===== src/rtl/inc_seq_pkg.sv =====
// Shared types and constants for the nibble-serial increment sequencer.
// State encoding, nibble width and index-width helper.
package inc_seq_pkg;

  typedef enum logic [1:0] {
    IDLE = 2'd0,
    RUN  = 2'd1,
    DONE = 2'd2
  } state_t;

  localparam int NIBBLE_W = 4;

  function automatic int nib_w(input int nib);
    return (nib > 1) ? $clog2(nib) : 1;
  endfunction

endpackage


===== src/rtl/inc_seq_ctrl_increment.sv =====
// 4-bit increment cell: S = A + inc, Co = carry out of bit 3.
// Purely combinational datapath shared by the sequencer.
module increment (
  input  logic [3:0] A,
  input  logic       inc,
  output logic [3:0] S,
  output logic       Co
);

  assign {Co, S} = {1'b0, A} + {4'b0000, inc};

endmodule


===== src/rtl/inc_seq_ctrl.sv =====
// Nibble-serial WIDTH-bit incrementer around one shared 4-bit cell.
// Define INC_SEQ_EARLY_EXIT_EN to finish as soon as the carry dies.
module inc_seq_ctrl
  import inc_seq_pkg::*;
#(
  parameter int WIDTH = 16
) (
  input  logic             clk,
  input  logic             rst_n,
  input  logic             start_valid,
  output logic             start_ready,
  input  logic [WIDTH-1:0] op_a,
  input  logic             op_inc,
  output logic             busy,
  output logic             res_valid,
  input  logic             res_ready,
  output logic [WIDTH-1:0] res_sum,
  output logic             res_co
);

  localparam int NIB   = WIDTH / NIBBLE_W;
  localparam int NIB_W = nib_w(NIB);
  localparam logic [NIB_W-1:0] K_LAST = NIB_W'(NIB - 1);

  state_t state;
  state_t state_nx;

  logic [NIB_W-1:0]    k;
  logic                carry;
  logic [WIDTH-1:0]    work;
  logic [WIDTH-1:0]    work_nx;
  logic [NIBBLE_W-1:0] cell_a;
  logic [NIBBLE_W-1:0] cell_s;
  logic                cell_co;
  logic                accept;
  logic                last;
  logic                stop;

  assign start_ready = (state == IDLE);
  assign busy        = (state == RUN);
  assign res_valid   = (state == DONE);
  assign res_sum     = work;
  assign res_co      = carry;

  assign accept = start_valid & start_ready;
  assign last   = (k == K_LAST);

`ifdef INC_SEQ_EARLY_EXIT_EN
  // A dead carry leaves the upper nibbles already correct.
  assign stop = last | ~cell_co;
`else
  assign stop = last;
`endif

  always_comb begin
    cell_a = '0;
    for (int i = 0; i < NIB; i++) begin
      if (k == NIB_W'(i)) begin
        cell_a = work[i*NIBBLE_W +: NIBBLE_W];
      end
    end
  end

  increment u_inc (
    .A   (cell_a),
    .inc (carry),
    .S   (cell_s),
    .Co  (cell_co)
  );

  always_comb begin
    work_nx = work;
    for (int i = 0; i < NIB; i++) begin
      if (k == NIB_W'(i)) begin
        work_nx[i*NIBBLE_W +: NIBBLE_W] = cell_s;
      end
    end
  end

  always_comb begin
    state_nx = state;
    unique case (state)
      IDLE: if (accept)    state_nx = RUN;
      RUN:  if (stop)      state_nx = DONE;
      DONE: if (res_ready) state_nx = IDLE;
      default:             state_nx = IDLE;
    endcase
  end

  always_ff @(posedge clk) begin
    if (!rst_n) begin
      state <= IDLE;
    end else begin
      state <= state_nx;
    end
  end

  always_ff @(posedge clk) begin
    if (!rst_n) begin
      k     <= '0;
      carry <= 1'b0;
      work  <= '0;
    end else if (accept) begin
      k     <= '0;
      carry <= op_inc;
      work  <= op_a;
    end else if (state == RUN) begin
      k     <= k + 1'b1;
      carry <= cell_co;
      work  <= work_nx;
    end
  end

endmodule


===== config.mk =====
export PLATFORM = asap7
export DESIGN_NAME = inc_seq_ctrl
export DESIGN_NICKNAME = d
export VERILOG_FILES = /design/src/rtl/inc_seq_pkg.sv /design/src/rtl/inc_seq_ctrl_increment.sv /design/src/rtl/inc_seq_ctrl.sv
export SDC_FILE = /design/constraint.sdc
export NUM_CORES = 1
export LEC_CHECK = 0
export BUFFER_PORTS_ARGS = -buffer_cell BUFx2_ASAP7_75t_R
export CORE_UTILIZATION = 40
export CORNER = WC
export DETAILED_ROUTE_END_ITERATION = 7
export PLACE_DENSITY = 0.7
export SYNTH_ARGS = -nofsm -noshare
export SYNTH_HDL_FRONTEND = slang
export SYNTH_HIERARCHICAL = 1
export SYNTH_MINIMUM_KEEP_SIZE = 0
export SYNTH_SLANG_ARGS = --single-unit
export TNS_END_PERCENT = 5

===== constraint.sdc =====
# times in ps, capacitances in fF
create_clock -name clk -period 570 [get_ports clk]
set_input_delay 142.5 -clock clk [delete_from_list [all_inputs] [get_ports clk]]
set_output_delay 142.5 -clock clk [all_outputs]
set_load 2 [all_outputs]

* Word level (Yosys, flattened, before mapping)
Index checks and enable logic that the tools add are counted.
Cells by class: reduce and logical (&&, ||, !) cells 13, multiplexer cells 16, multipliers 0, bitwise operators 2, eq/ne operators 8, div/mod/pow operators 0, add/subtract/negate cells 2, order comparisons 0, shifts and indexed selects 0
Operator list (count):
- $mux 16 | 2
- $mux 4 | 8
- $reduce_bool 2->1 | 5
- $reduce_and 2->1 | 4
- $eq 2x2->1 const B | 3
- $mux 2 | 3
- $ne 2x1->1 const B | 3
- $pmux 2 s3 | 1
- $add 4x1->5 | 1
- $eq 2x1->1 const B | 2
- $logic_not 2->1 | 2
- $reduce_and 3->1 | 1
- $add 2x1->2 const B | 1
- $mux 1 | 2
- $reduce_or 2->1 | 1
- $and 1x1->1 | 1
- $not 1->1 | 1
Word-level totals: RAM bits 0, output and inout bits 20, flip-flop bits (word level) 21, logic and storage cells 48, bits in latches 0, memories kept 0, ROM bits 0

* Depth between registers and ports, before layout
Gate-level depths: netlist (run 1).
depth in word-level cells 9, gate-level depth with buffers 11

* By module
The synthesis (run 1) kept the hierarchy.
By module, submodules not included:
- inc_seq_ctrl | area an instance 20.266 sq um, times used 1, cells each 169, sequential area each 6.124 sq um
- increment | area an instance 1.064 sq um, times used 1, cells each 8, sequential area each 0.000 sq um

* Worst setup path after synthesis (run 1)
Ideal clock, no wire load.
kind reg2reg, from register k[1], to register work[14] (netlist: res_sum[14]), setup time 7.9 ps, data arrival time 515.8 ps, buffers on the path 3, path slack 46.2 ps, stages on the path, launching flop included 11, period minus slack after synthesis 523.8 ps, cell sequence DFFHQNx1 > BUFx3 > BUFx2 > OA211x2 > AO21x1 > AND3x1 > XOR2x1 > AND2x2 > AO21x1 > OA211x2 > BUFx6f
On the way: longest elaborated chain between the ends 9
Ends and longest elaborated chain:
- start, declared | line inc_seq_ctrl.sv:28 | logic [NIB_W-1:0] k;
- start signal, assigned | line inc_seq_ctrl.sv:108 | k <= k + 1'b1;
- $logic_not 2->1 | line inc_seq_ctrl.sv:58 | if (k == NIB_W'(i)) begin
- $mux 4 (3 in a row) | line inc_seq_ctrl.sv:58
- $mux 4 (*) | line inc_seq_ctrl.sv:58
- named net cell_a[0] | line inc_seq_ctrl.sv:32 | logic [NIBBLE_W-1:0] cell_a;
- $add 4x1->5 (*) | line inc_seq_ctrl_increment.sv:10 | assign {Co, S} = {1'b0, A} + {4'b0000, inc};
- named net cell_s[2] | line inc_seq_ctrl.sv:33 | logic [NIBBLE_W-1:0] cell_s;
- $mux 4 (*) | line inc_seq_ctrl.sv:74 | if (k == NIB_W'(i)) begin
- $mux 16 (*) | line inc_seq_ctrl.sv:107 | end else if (state == RUN) begin
- $mux 16 (*) | line inc_seq_ctrl.sv:103 | end else if (accept) begin
- end signal, assigned | line inc_seq_ctrl.sv:106 | work <= op_a;
- end signal, assigned | line inc_seq_ctrl.sv:110 | work <= work_nx;
- end, declared | line inc_seq_ctrl.sv:30 | logic [WIDTH-1:0] work;
The timed path passes the listed nets; every way through them passes the cells marked *. The select of a mux whose other input is x is not followed. A chain may end at the register's enable or synchronous reset.

* Worst setup path in the final report (run 1)
from register state[0], to output port busy
On the way: longest elaborated chain between the ends 1
Ends and longest elaborated chain:
- start, declared | line inc_seq_ctrl.sv:25 | state_t state;
- start signal, assigned | line inc_seq_ctrl.sv:94 | state <= state_nx;
- $eq 2x1->1 | line inc_seq_ctrl.sv:40 | assign busy = (state == RUN);
- end, declared | line inc_seq_ctrl.sv:14 | output logic busy,
No other way between the ends.

==> results.toml, run 1 <==
[outcome]
run_status = "complete, no violations"

[routing]
drc_errors = 0
ant_nets = 0
total_via_count_in_the_routed_design = 1576
wirelength_m2_um = 169
route.detailed.vias_per_inst = 6.13
route.m4.wl_um = 46
drt_wl_total_um = 423
detailedRoute.firstIterationViolations = 25
drt-wirelength-per-cell_um = 1.65
dr.pass1.iters = 3
m3_wirelength_um = 192

[finish]
num-nets-final = 227
fill_count = 283
area_delta_synth_final_pct = 13.3
drive_gt1_share_pct = 43.4
n_antenna_cell = 0

[timing]
report.final.hold_viol_count = 0
postLayoutSetupSlackWorst_ps = 60.1
max_freq_mhz = 1960
final.period_utilization_pct = 89.5
report.final.setup_viol = 0
tightest_slew_ps = 161
grt_setup_unrepaired = "no"
shortest_clock_period_the_worst_path_allows_after_layout_ps = 510
maxSlewHeadroom_pct = 49.6
skew_ps = 5.79
slew_viol_final = 0
tns_ps = 0

[place]
dp_hpwl_um = 327
placement.setup.worst_slack_ps = 73.5
routability_congestion_estimate_from_global_placement = 0.506
io_buffer_count = 40

[synth]
yosys_warnings = 33
synthesis.area_sq_um = 21.3
async_flop_share_pct = 0
synth.lib_cells_used.distinct = 31
synth_flop_cell = "DFFHQNx1_ASAP7_75t_R"
synthDominantCellAreaShare_pct = 28.7
post_synth_inst_count = 177
netlist_top_cells_area = "DFFHQNx1_ASAP7_75t_R (29%), OA211x2_ASAP7_75t_R (8.2%), AO21x1_ASAP7_75t_R (7.4%)"
synth_largest_area_cell = "DFFHQNx1_ASAP7_75t_R"
synth.cells.most_frequent = "DFFHQNx1_ASAP7_75t_R (21), INVx1_ASAP7_75t_R (21), AO21x1_ASAP7_75t_R (18), NAND2x1_ASAP7_75t_R (18), OA211x2_ASAP7_75t_R (15)"
mappedNetlistNets = 198
synth.ff_latch_count = 21
synth_sequential_area_ratio_pct = 28.7
syn-mean-instance-area_sq_um = 0.121

[cts]
cts_resized = 0
cts_inserted_buffers = 3
clkSinkCount = 21
h-tree-depth = 1
max-clock-path-buffers = 2
clock_slew_at_reported_path_ffs_ps = 56
ctsRootBufferMaster = "BUFx2_ASAP7_75t_R"
cts_tree = "done"
cts_hold_repair.buffers = 0
number_of_buffers_inserted_by_post_cts_setup_repair = 0
clk-insertion-delay-late_ps = 70

[run]
timing.max_cap.violations = 0

[critical_path]
critical_path.endpoint_type = "primary output"
timing.critical_path.to = "busy"
regToRegSetupSlack_ps = 66
reg2reg_to = "res_sum[1]"
timing.rr.start = "k[0]"
cp.required_ps = 428
critical_path_peak_fanout = 11
worst_ep_arrival_time_ps = 367
crit_type = "register to primary output"
crit_path_start_kind = "register"
timing.reg2reg.worst_path_depth = 8
timing.critical_path.from = "state[0]"

[die]
start_util_pct = 42.0
die-width_um = 9.30
die_height_um = 9.30
floorplan.rows = 26
floorplan.core_area_sq_um = 50.8
design.portCount = 41
die_area_sq_um = 86.5

[power_and_ir_drop]
p_leak_nw = 282
power_density_over_cell_area_nw_per_um2 = 3680
vdd.ir_drop.worst_v = 0.000848

[global_routing]
globalRoute.totalOverflow = 0
grt_first_pass_wirelength_um = 676
maximum_number_of_pins_on_one_net_before_global_route_repair = 24
via_count_of_the_first_global_routing_pass = 1526
globalRouteTotalUtil_pct = 6.06

[min_path]
holdCritPathClass = "register to register"
-- where the power goes --
group	leakage (nW)	switching (mW)	internal, mW	total [mW]
clock network	3.77	0.0105	0.00558	0.0161
logic	220	0.0156	0.0160	0.0318
registers	57.9	0.00272	0.0382	0.0410
total	282	0.0289	0.0598	0.0889
-- cell usage in the layout, fill, tap and decap left out --
cell type             netlist  final
BUFx2_ASAP7_75t_R           5     47
INVx1_ASAP7_75t_R          21     21
DFFHQNx1_ASAP7_75t_R       21     21
NAND2x1_ASAP7_75t_R        18     18
AO21x1_ASAP7_75t_R         18     18
OA211x2_ASAP7_75t_R        15     15
AND2x2_ASAP7_75t_R         14     14
AND3x1_ASAP7_75t_R         14     14
AOI21x1_ASAP7_75t_R         5      5
NOR2x1_ASAP7_75t_R          4      4
AOI211x1_ASAP7_75t_R        4      4
INVx2_ASAP7_75t_R           3      3
AO221x1_ASAP7_75t_R         3      3
XNOR2x2_ASAP7_75t_R         2      2
XOR2x1_ASAP7_75t_R          2      2
NAND3x1_ASAP7_75t_R         1      1
OA31x2_ASAP7_75t_R          1      1
AND3x4_ASAP7_75t_R          1      1
OR3x1_ASAP7_75t_R           1      1
AND4x1_ASAP7_75t_R          1      1
OA21x2_ASAP7_75t_R          1      1
OAI21x1_ASAP7_75t_R         1      1
OR4x1_ASAP7_75t_R           1      1
NAND2x2_ASAP7_75t_R         1      1
OR2x2_ASAP7_75t_R           1      1
AOI221x1_ASAP7_75t_R        1      1
AND3x2_ASAP7_75t_R          1      1
AND4x2_ASAP7_75t_R          1      1
XOR2x2_ASAP7_75t_R          1      1
-- registers in the layout, indices dropped and copies added, names as in the netlist --
name,count
k,2
res_sum,16
state,2
res_co,1
-- worst min path at each step --
stage / startpoint / endpoint / slack, ps / cells after the start
final: res_sum[4] / res_sum[4] / 102 / 1
after detailed placement: res_sum[4] / res_sum[4] / 101 / 1
after global placement: res_sum[4] / res_sum[4] / 102 / 1
after floorplan: res_sum[4] / res_sum[4] / 96 / 1
after global routing: op_a[11] / res_sum[11] / 105 / 3
after CTS: res_sum[4] / res_sum[4] / 102 / 1
-- critical path, stage by stage, from the launching register on --
cell                  delay (ps)
DFFHQNx1_ASAP7_75t_R         147
INVx2_ASAP7_75t_R             43
NAND2x1_ASAP7_75t_R           45
INVx2_ASAP7_75t_R             24
BUFx2_ASAP7_75t_R             37
-- final cells by class --
| cell class | instances | area [sq um] | area share [%] |
|---|---|---|---|
| clock buffers | 4 | 0.292 | 1.21 |
| inverters | 24 | 1.09 | 4.53 |
| multi-input cells | 113 | 12.0 | 49.7 |
| flip-flops and latches | 21 | 6.12 | 25.3 |
| well taps | 52 | 1.52 | 6.28 |
| repair buffers | 43 | 3.13 | 13.0 |
-- logic make-up after synthesis --
group                  synth area share [%]
AND/OR/NAND/NOR                        25.7
flip-flops                             28.7
XOR/XNOR                               3.90
buffers and inverters                  15.0
AO/OA/AOI/OAI                          26.7
-- through the flow --
| stage | power [mW] | utilization [%] | instance area [sq um] | instances | hold slack [ps] |
|---|---|---|---|---|---|
| after CTS | 0.0895 | 47.6 | 24.2 | 257 | 102 |
| after global routing | 0.0921 | 47.6 | 24.2 | 257 | 105 |
| final | 0.0889 | 47.6 | 24.2 | 257 | 102 |
| after detailed placement | 0.0744 | 47.0 | 23.9 | 253 | 101 |
| after global placement | 0.0744 | 47.0 | 23.9 | 253 | 102 |
| after floorplan | 0.0703 | - | 21.3 | 177 | 95.8 |
-- layer usage --
metal,up-vias,GRT usage [%],part of all wire [%]
M1,641,-,-
M2,814,13.2,40
M3,100,11.9,45
M4,21,2.67,11
M5,0,1.76,3.5
M6,0,0,0
M7,-,0,0
Note: power is estimated with default switching activity, not from simulation.
==> inputs of run 2 (changes only) <==
--- a/config.mk
+++ b/config.mk
@@ -5,11 +5,12 @@
 export SDC_FILE = /design/constraint.sdc
 export NUM_CORES = 1
 export LEC_CHECK = 0
+export ABC_AREA = 1
 export BUFFER_PORTS_ARGS = -buffer_cell BUFx2_ASAP7_75t_R
 export CORE_UTILIZATION = 40
 export CORNER = WC
 export DETAILED_ROUTE_END_ITERATION = 7
-export PLACE_DENSITY = 0.7
+export PLACE_DENSITY = 0.69
 export SYNTH_ARGS = -nofsm -noshare
 export SYNTH_HDL_FRONTEND = slang
 export SYNTH_HIERARCHICAL = 1
==> run 2 against run 1 <==
Against the previous run:
- die area rose by 6.4%
- largest cell class unchanged
- global-route usage rose by 0.12 points
- via count fell by 1.1%
- clock skew rose by 3.1 ps
- combinational power rose by 34%
- register-to-register slack improved by 6 ps
- critical endpoint is now res_sum[15]
- fmax rose by 2.3%
- sequential power barely moved
- worst setup slack improved by 11 ps
- sequential share of layout area fell by 3.3 points
- area after synthesis rose by 8.1%
==> results.toml, run 2 <==
[outcome]
run_status = "complete, no violations"

[global_routing]
maximum_number_of_pins_on_one_net_before_global_route_repair = 21
globalRouteTotalUtil_pct = 6.18
grt_first_pass_wirelength_um = 715
via_count_of_the_first_global_routing_pass = 1612
globalRoute.totalOverflow = 0

[finish]
n_antenna_cell = 0
final_cell_mix = "BUFx2_ASAP7_75t_R (45), OAI21x1_ASAP7_75t_R (42), INVx1_ASAP7_75t_R (40), DFFHQNx1_ASAP7_75t_R (21), NOR2x1_ASAP7_75t_R (19)"
finish.instance_area_sq_um = 27.8
num-nets-final = 257
leading_cell_type_in_the_layout_fill_and_taps_excluded = "BUFx2_ASAP7_75t_R"
area_delta_synth_final_pct = 20.4
largest_register_ff_count = 16
finalNonFillerCells = 289
drive_gt1_share_pct = 39.1

[cts]
cts_resized = 0
cts_hold_repair.buffers = 0
number_of_buffers_inserted_by_post_cts_setup_repair = 0
clk-insertion-delay-late_ps = 75
max-clock-path-buffers = 2
cts_tree = "done"
h-tree-depth = 1
clock_slew_at_reported_path_ffs_ps = 66
clkSinkCount = 21
cts_inserted_buffers = 3
ctsRootBufferMaster = "BUFx2_ASAP7_75t_R"

[timing]
maxSlewHeadroom_pct = 37.4
shortest_clock_period_the_worst_path_allows_after_layout_ps = 498
worst_slack_on_hold_paths_ps = 94.3
report.final.setup_viol = 0
skew_ps = 8.92
slew_viol_final = 0
final.period_utilization_pct = 87.5
max_freq_mhz = 2010
report.final.hold_viol_count = 0
tns_ps = 0
grt_setup_unrepaired = "no"
tightest_slew_ps = 200

[synth]
async_flop_share_pct = 0
synth_largest_area_cell = "DFFHQNx1_ASAP7_75t_R"
synth_flop_cell = "DFFHQNx1_ASAP7_75t_R"
yosys_warnings = 33
post_synth_inst_count = 194
synth_sequential_area_ratio_pct = 26.5
synthesis.area_sq_um = 23.1
synth.cells.most_frequent = "OAI21x1_ASAP7_75t_R (42), INVx1_ASAP7_75t_R (40), DFFHQNx1_ASAP7_75t_R (21)"
synth.ff_latch_count = 21
mappedNetlistNets = 215
synth_most_common_cell = "OAI21x1_ASAP7_75t_R"
synthDominantCellAreaShare_pct = 26.5
synth.lib_cells_used.distinct = 20
syn-mean-instance-area_sq_um = 0.119
netlist_top_cells_area = "DFFHQNx1_ASAP7_75t_R (27%), OAI21x1_ASAP7_75t_R (21%), NOR2x2_ASAP7_75t_R (11%)"

[critical_path]
critical_path.endpoint_type = "register"
crit_type = "register to register"
critical_path_peak_fanout = 6
crit_path_start_kind = "register"
worst_ep_arrival_time_ps = 551
cp.required_ps = 623
regToRegSetupSlack_ps = 72

[routing]
ant_nets = 0
detailedRoute.firstIterationViolations = 8
drt_wl_total_um = 428
route.detailed.vias_per_inst = 5.39
drt-wirelength-per-cell_um = 1.48
dr.pass1.iters = 2
total_via_count_in_the_routed_design = 1559
drc_errors = 0

[die]
start_util_pct = 41.9
floorplan.core_area_sq_um = 55.1
floorplan.rows = 27
die-width_um = 9.59
die_area_sq_um = 92.0
die_height_um = 9.59
design.portCount = 41

[run]
timing.max_cap.violations = 0

[power_and_ir_drop]
vdd.ir_drop.worst_v = 0.00141
p_leak_nw = 315
power.total_uw = 113
power_density_over_cell_area_nw_per_um2 = 4080

[place]
routability_congestion_estimate_from_global_placement = 0.508
io_buffer_count = 40
place.detailed.instances = 285
dp_hpwl_um = 354
dpl_cell_area_sq_um = 27.1

[min_path]
holdCritPathClass = "primary input to register"
[run 2: cell type report]
| type | instances | area [sq um] |
|---|---|---|
| Fill cell | 318 | 27.3 |
| Tap cell | 54 | 1.57 |
| Sequential cell | 21 | 6.12 |
| Timing Repair Buffer | 42 | 3.06 |
| Clock buffer | 4 | 0.656 |
| Multi-Input combinational cell | 119 | 14.0 |
| Inverter | 49 | 2.36 |
[run 2: path summary, 6_finish.rpt]
kind / start / endpoint / cells after the start
setup / recovery: k[0] / res_sum[15] / 11
hold / removal: op_inc / res_co / 3
setup reg to reg: k[0] / res_sum[15] / 11
hold reg to reg: res_co / res_co / 2
[run 2: routing by layer]
metal	part of all wire [%]	vias up	GRT usage, %	wire length (um)
M1	-	675	-	-
M2	39	808	13.2	166
M3	48	55	12.5	205
M4	8.4	21	2.46	36
M5	4.4	0	1.95	19
M6	0	0	0	0
M7	0	-	0	0
[run 2: logic make-up after synthesis]
family	Yosys count	synth area share [%]
buf+inv	54	12.8
compound gates	58	29.8
flops	21	26.5
xor+xnor	2	1.39
simple gates	59	29.5
[run 2: report_power, final]
group / total, mW / switching [mW] / internal [mW]
clock network: 0.0299 / 0.0119 / 0.0180
logic: 0.0426 / 0.0261 / 0.0163
registers: 0.0408 / 0.00221 / 0.0386
total: 0.113 / 0.0402 / 0.0728
[run 2: critical path: stages, from the launching register on]
cell and delay (ps):
DFFHQNx1_ASAP7_75t_R 117, INVx2_ASAP7_75t_R 36, NAND2x1_ASAP7_75t_R 37, OA22x2_ASAP7_75t_R 49
NAND2x1_ASAP7_75t_R 37, AND2x2_ASAP7_75t_R 47, AOI21x1_ASAP7_75t_R 23, NOR2x2_ASAP7_75t_R 19
OAI21x1_ASAP7_75t_R 40, OAI21x1_ASAP7_75t_R 30, NOR2x2_ASAP7_75t_R 24, NOR2x2_ASAP7_75t_R 15
[run 2: metrics by stage]
stage               setup slack, ps  util (%)
detailed placement             82.5      49.2
global placement               87.1      49.2
finish                         71.5      50.4
CTS                            70.4      50.4
global route                   47.5      50.4
floorplan                       111         -
==> inputs of run 3 (changes only) <==
--- a/config.mk
+++ b/config.mk
@@ -10,7 +10,8 @@
 export CORE_UTILIZATION = 40
 export CORNER = WC
 export DETAILED_ROUTE_END_ITERATION = 7
-export PLACE_DENSITY = 0.69
+export GPL_ROUTABILITY_DRIVEN = 0
+export PLACE_DENSITY = 0.72
 export SYNTH_ARGS = -nofsm -noshare
 export SYNTH_HDL_FRONTEND = slang
 export SYNTH_HIERARCHICAL = 1
==> constraint.sdc (replaced) <==
# times in ps, capacitances in fF
create_clock -name clk -period 410 [get_ports clk]
set_input_delay 102.5 -clock clk [delete_from_list [all_inputs] [get_ports clk]]
set_output_delay 102.5 -clock clk [all_outputs]
set_load 2 [all_outputs]
==> run 3 against run 2 <==
Against the previous run:
- the run now ends with setup timing unresolved
- clock-buffer cell count unchanged
- final area grew 4.3%
- utilization rose by 2.2 points
- clock power decreased by 24%
- sequential share of layout area shrank 0.81 points
- register-to-register slack lost 130 ps
- sequential cell count stayed put
- critical path type unchanged
==> results.toml, run 3 (synthesis gave the netlist of run 2 again) <==
[routing]
drt-wirelength-per-cell_um = 1.47
drc_errors = 0
ant_nets = 0
dr.pass1.iters = 2
total_via_count_in_the_routed_design = 1646
drt_wl_total_um = 447
route.detailed.vias_per_inst = 5.40
detailedRoute.firstIterationViolations = 12

[critical_path]
crit_type = "register to register"
critical_path.endpoint_type = "register"
crit_path_start_kind = "register"
worst_ep_arrival_time_ps = 515
cp.required_ps = 461
critical_path_peak_fanout = 6

[finish]
leading_cell_type_in_the_layout_fill_and_taps_excluded = "BUFx2_ASAP7_75t_R"
num-nets-final = 273
n_antenna_cell = 0
final_util_pct = 52.6
largest_register_ff_count = 16
finalNonFillerCells = 305
final_cell_mix = "BUFx2_ASAP7_75t_R (61), OAI21x1_ASAP7_75t_R (42), INVx1_ASAP7_75t_R (40), NOR2x1_ASAP7_75t_R (19), DFFHQNx1_ASAP7_75t_R (19)"
drive_gt1_share_pct = 46.2
area_delta_synth_final_pct = 25.6

[die]
floorplan.core_area_sq_um = 55.1
die-width_um = 9.59
start_util_pct = 41.9
design.portCount = 41
floorplan.rows = 27
die_area_sq_um = 92.0
die_height_um = 9.59

[global_routing]
globalRoute.totalOverflow = 0
grt_first_pass_wirelength_um = 733
maximum_number_of_pins_on_one_net_before_global_route_repair = 21
globalRouteTotalUtil_pct = 6.51
via_count_of_the_first_global_routing_pass = 1641

[cts]
cts_hold_repair.buffers = 0
clk-insertion-delay-late_ps = 71
ctsRootBufferMaster = "BUFx2_ASAP7_75t_R"
clkSinkCount = 21
cts_tree = "done"
h-tree-depth = 1
max-clock-path-buffers = 2
clock_slew_at_reported_path_ffs_ps = 58
cts_inserted_buffers = 3

[timing]
report.final.setup_viol = 18
shortest_clock_period_the_worst_path_allows_after_layout_ps = 464
tightest_slew_ps = 198
report.final.hold_viol_count = 0
postLayoutSetupSlackWorst_ps = -54.1
slew_viol_final = 0
final.period_utilization_pct = 113
max_freq_mhz = 2150
maxSlewHeadroom_pct = 38.0
grt_setup_unrepaired = "yes"
worst_slack_on_hold_paths_ps = 55.6
skew_ps = 6.66

[power_and_ir_drop]
power.sequential.fraction_pct = 40.0
clockPowerShare_pct = 16.0
power_density_over_cell_area_nw_per_um2 = 4900
swShare_pct = 39.1
cellInternalPower_uw = 86.1
vdd.ir_drop.worst_v = 0.00115
power.total_uw = 142
netsw_uw = 55.6
p_leak_nw = 338
power.combinational.fraction_pct = 44.0

[place]
placement.setup.worst_slack_ps = -48.1
place.detailed.instances = 301
io_buffer_count = 40
dp_hpwl_um = 381

[outcome]
failed_checks = "setup timing"
run_status = "complete, but fails checks"

[min_path]
holdCritPathClass = "primary input to register"

[run]
timing.max_cap.violations = 0
==> run 3: cell count changes in the layout (fill, tap and decap cells not counted) <==
cell	delta
BUFx2_ASAP7_75t_R	+16
DFFHQNx1_ASAP7_75t_R	-2
BUFx3_ASAP7_75t_R	+1
DFFHQNx2_ASAP7_75t_R	+2
BUFx24_ASAP7_75t_R	-1
NAND2x2_ASAP7_75t_R	+6
NAND2x1_ASAP7_75t_R	-6
==> run 3: area by class of cell <==
type / instances / area, sq um
Multi-Input combinational cell: 119 / 14.3
Timing Repair Buffer: 58 / 4.24
Inverter: 49 / 2.36
Clock buffer: 4 / 0.292
Sequential cell: 21 / 6.15
Tap cell: 54 / 1.57
Fill cell: 332 / 26.1
==> run 3: power groups by stage <==
stage                     combinational, mW  sequential [mW]  clock, mW
final                                0.0625           0.0568     0.0227
after global routing                 0.0660           0.0571     0.0242
after CTS                            0.0632           0.0567     0.0226
after detailed placement             0.0629           0.0587          0
after global placement               0.0625           0.0587          0
after floorplan                      0.0501           0.0581          0
==> run 3: final timing paths <==
| kind | cells past startpoint | end | slack (ps) | from |
|---|---|---|---|---|
| worst max register to register | 12 | res_sum[14] | -54 | k[0] |
| worst min register to register | 2 | res_co | 101 | res_co |
| worst max-delay path | 12 | res_sum[14] | -54 | k[0] |
| worst min-delay path | 3 | res_co | 56 | op_inc |
==> run 3: critical path: stages, from the launching register on <==
cell and delay [ps]:
DFFHQNx1_ASAP7_75t_R 110, BUFx2_ASAP7_75t_R 46, NAND2x2_ASAP7_75t_R 27, OA22x2_ASAP7_75t_R 43, NAND2x2_ASAP7_75t_R 18, NAND2x2_ASAP7_75t_R 27, INVx2_ASAP7_75t_R 18, NAND2x1_ASAP7_75t_R 16
AND2x2_ASAP7_75t_R 31, OAI21x1_ASAP7_75t_R 37, OAI21x1_ASAP7_75t_R 30, NOR2x2_ASAP7_75t_R 25, NOR2x2_ASAP7_75t_R 15
==> run 3: what timing repair did <==
item                       4_1_cts  5_1_grt
setup endpoints to repair       19       19
setup buffers                    0        0
pin swaps                        4        0
gates resized for setup          1        3
==> run 3: stage by stage <==
step	TNS, ps	area [sq um]
after CTS	-849	28.9
after global placement	-623	28.6
final	-771	29.0
after detailed placement	-687	28.6
after floorplan	-513	23.4
after global routing	-1117	29.0
==> run 3: per-layer routing <==
layer	GRT usage (%)	wire length [um]
M2	14.0	177
M3	12.9	213
M4	2.10	36
M5	2.76	20
M6	0	0
M7	0	0
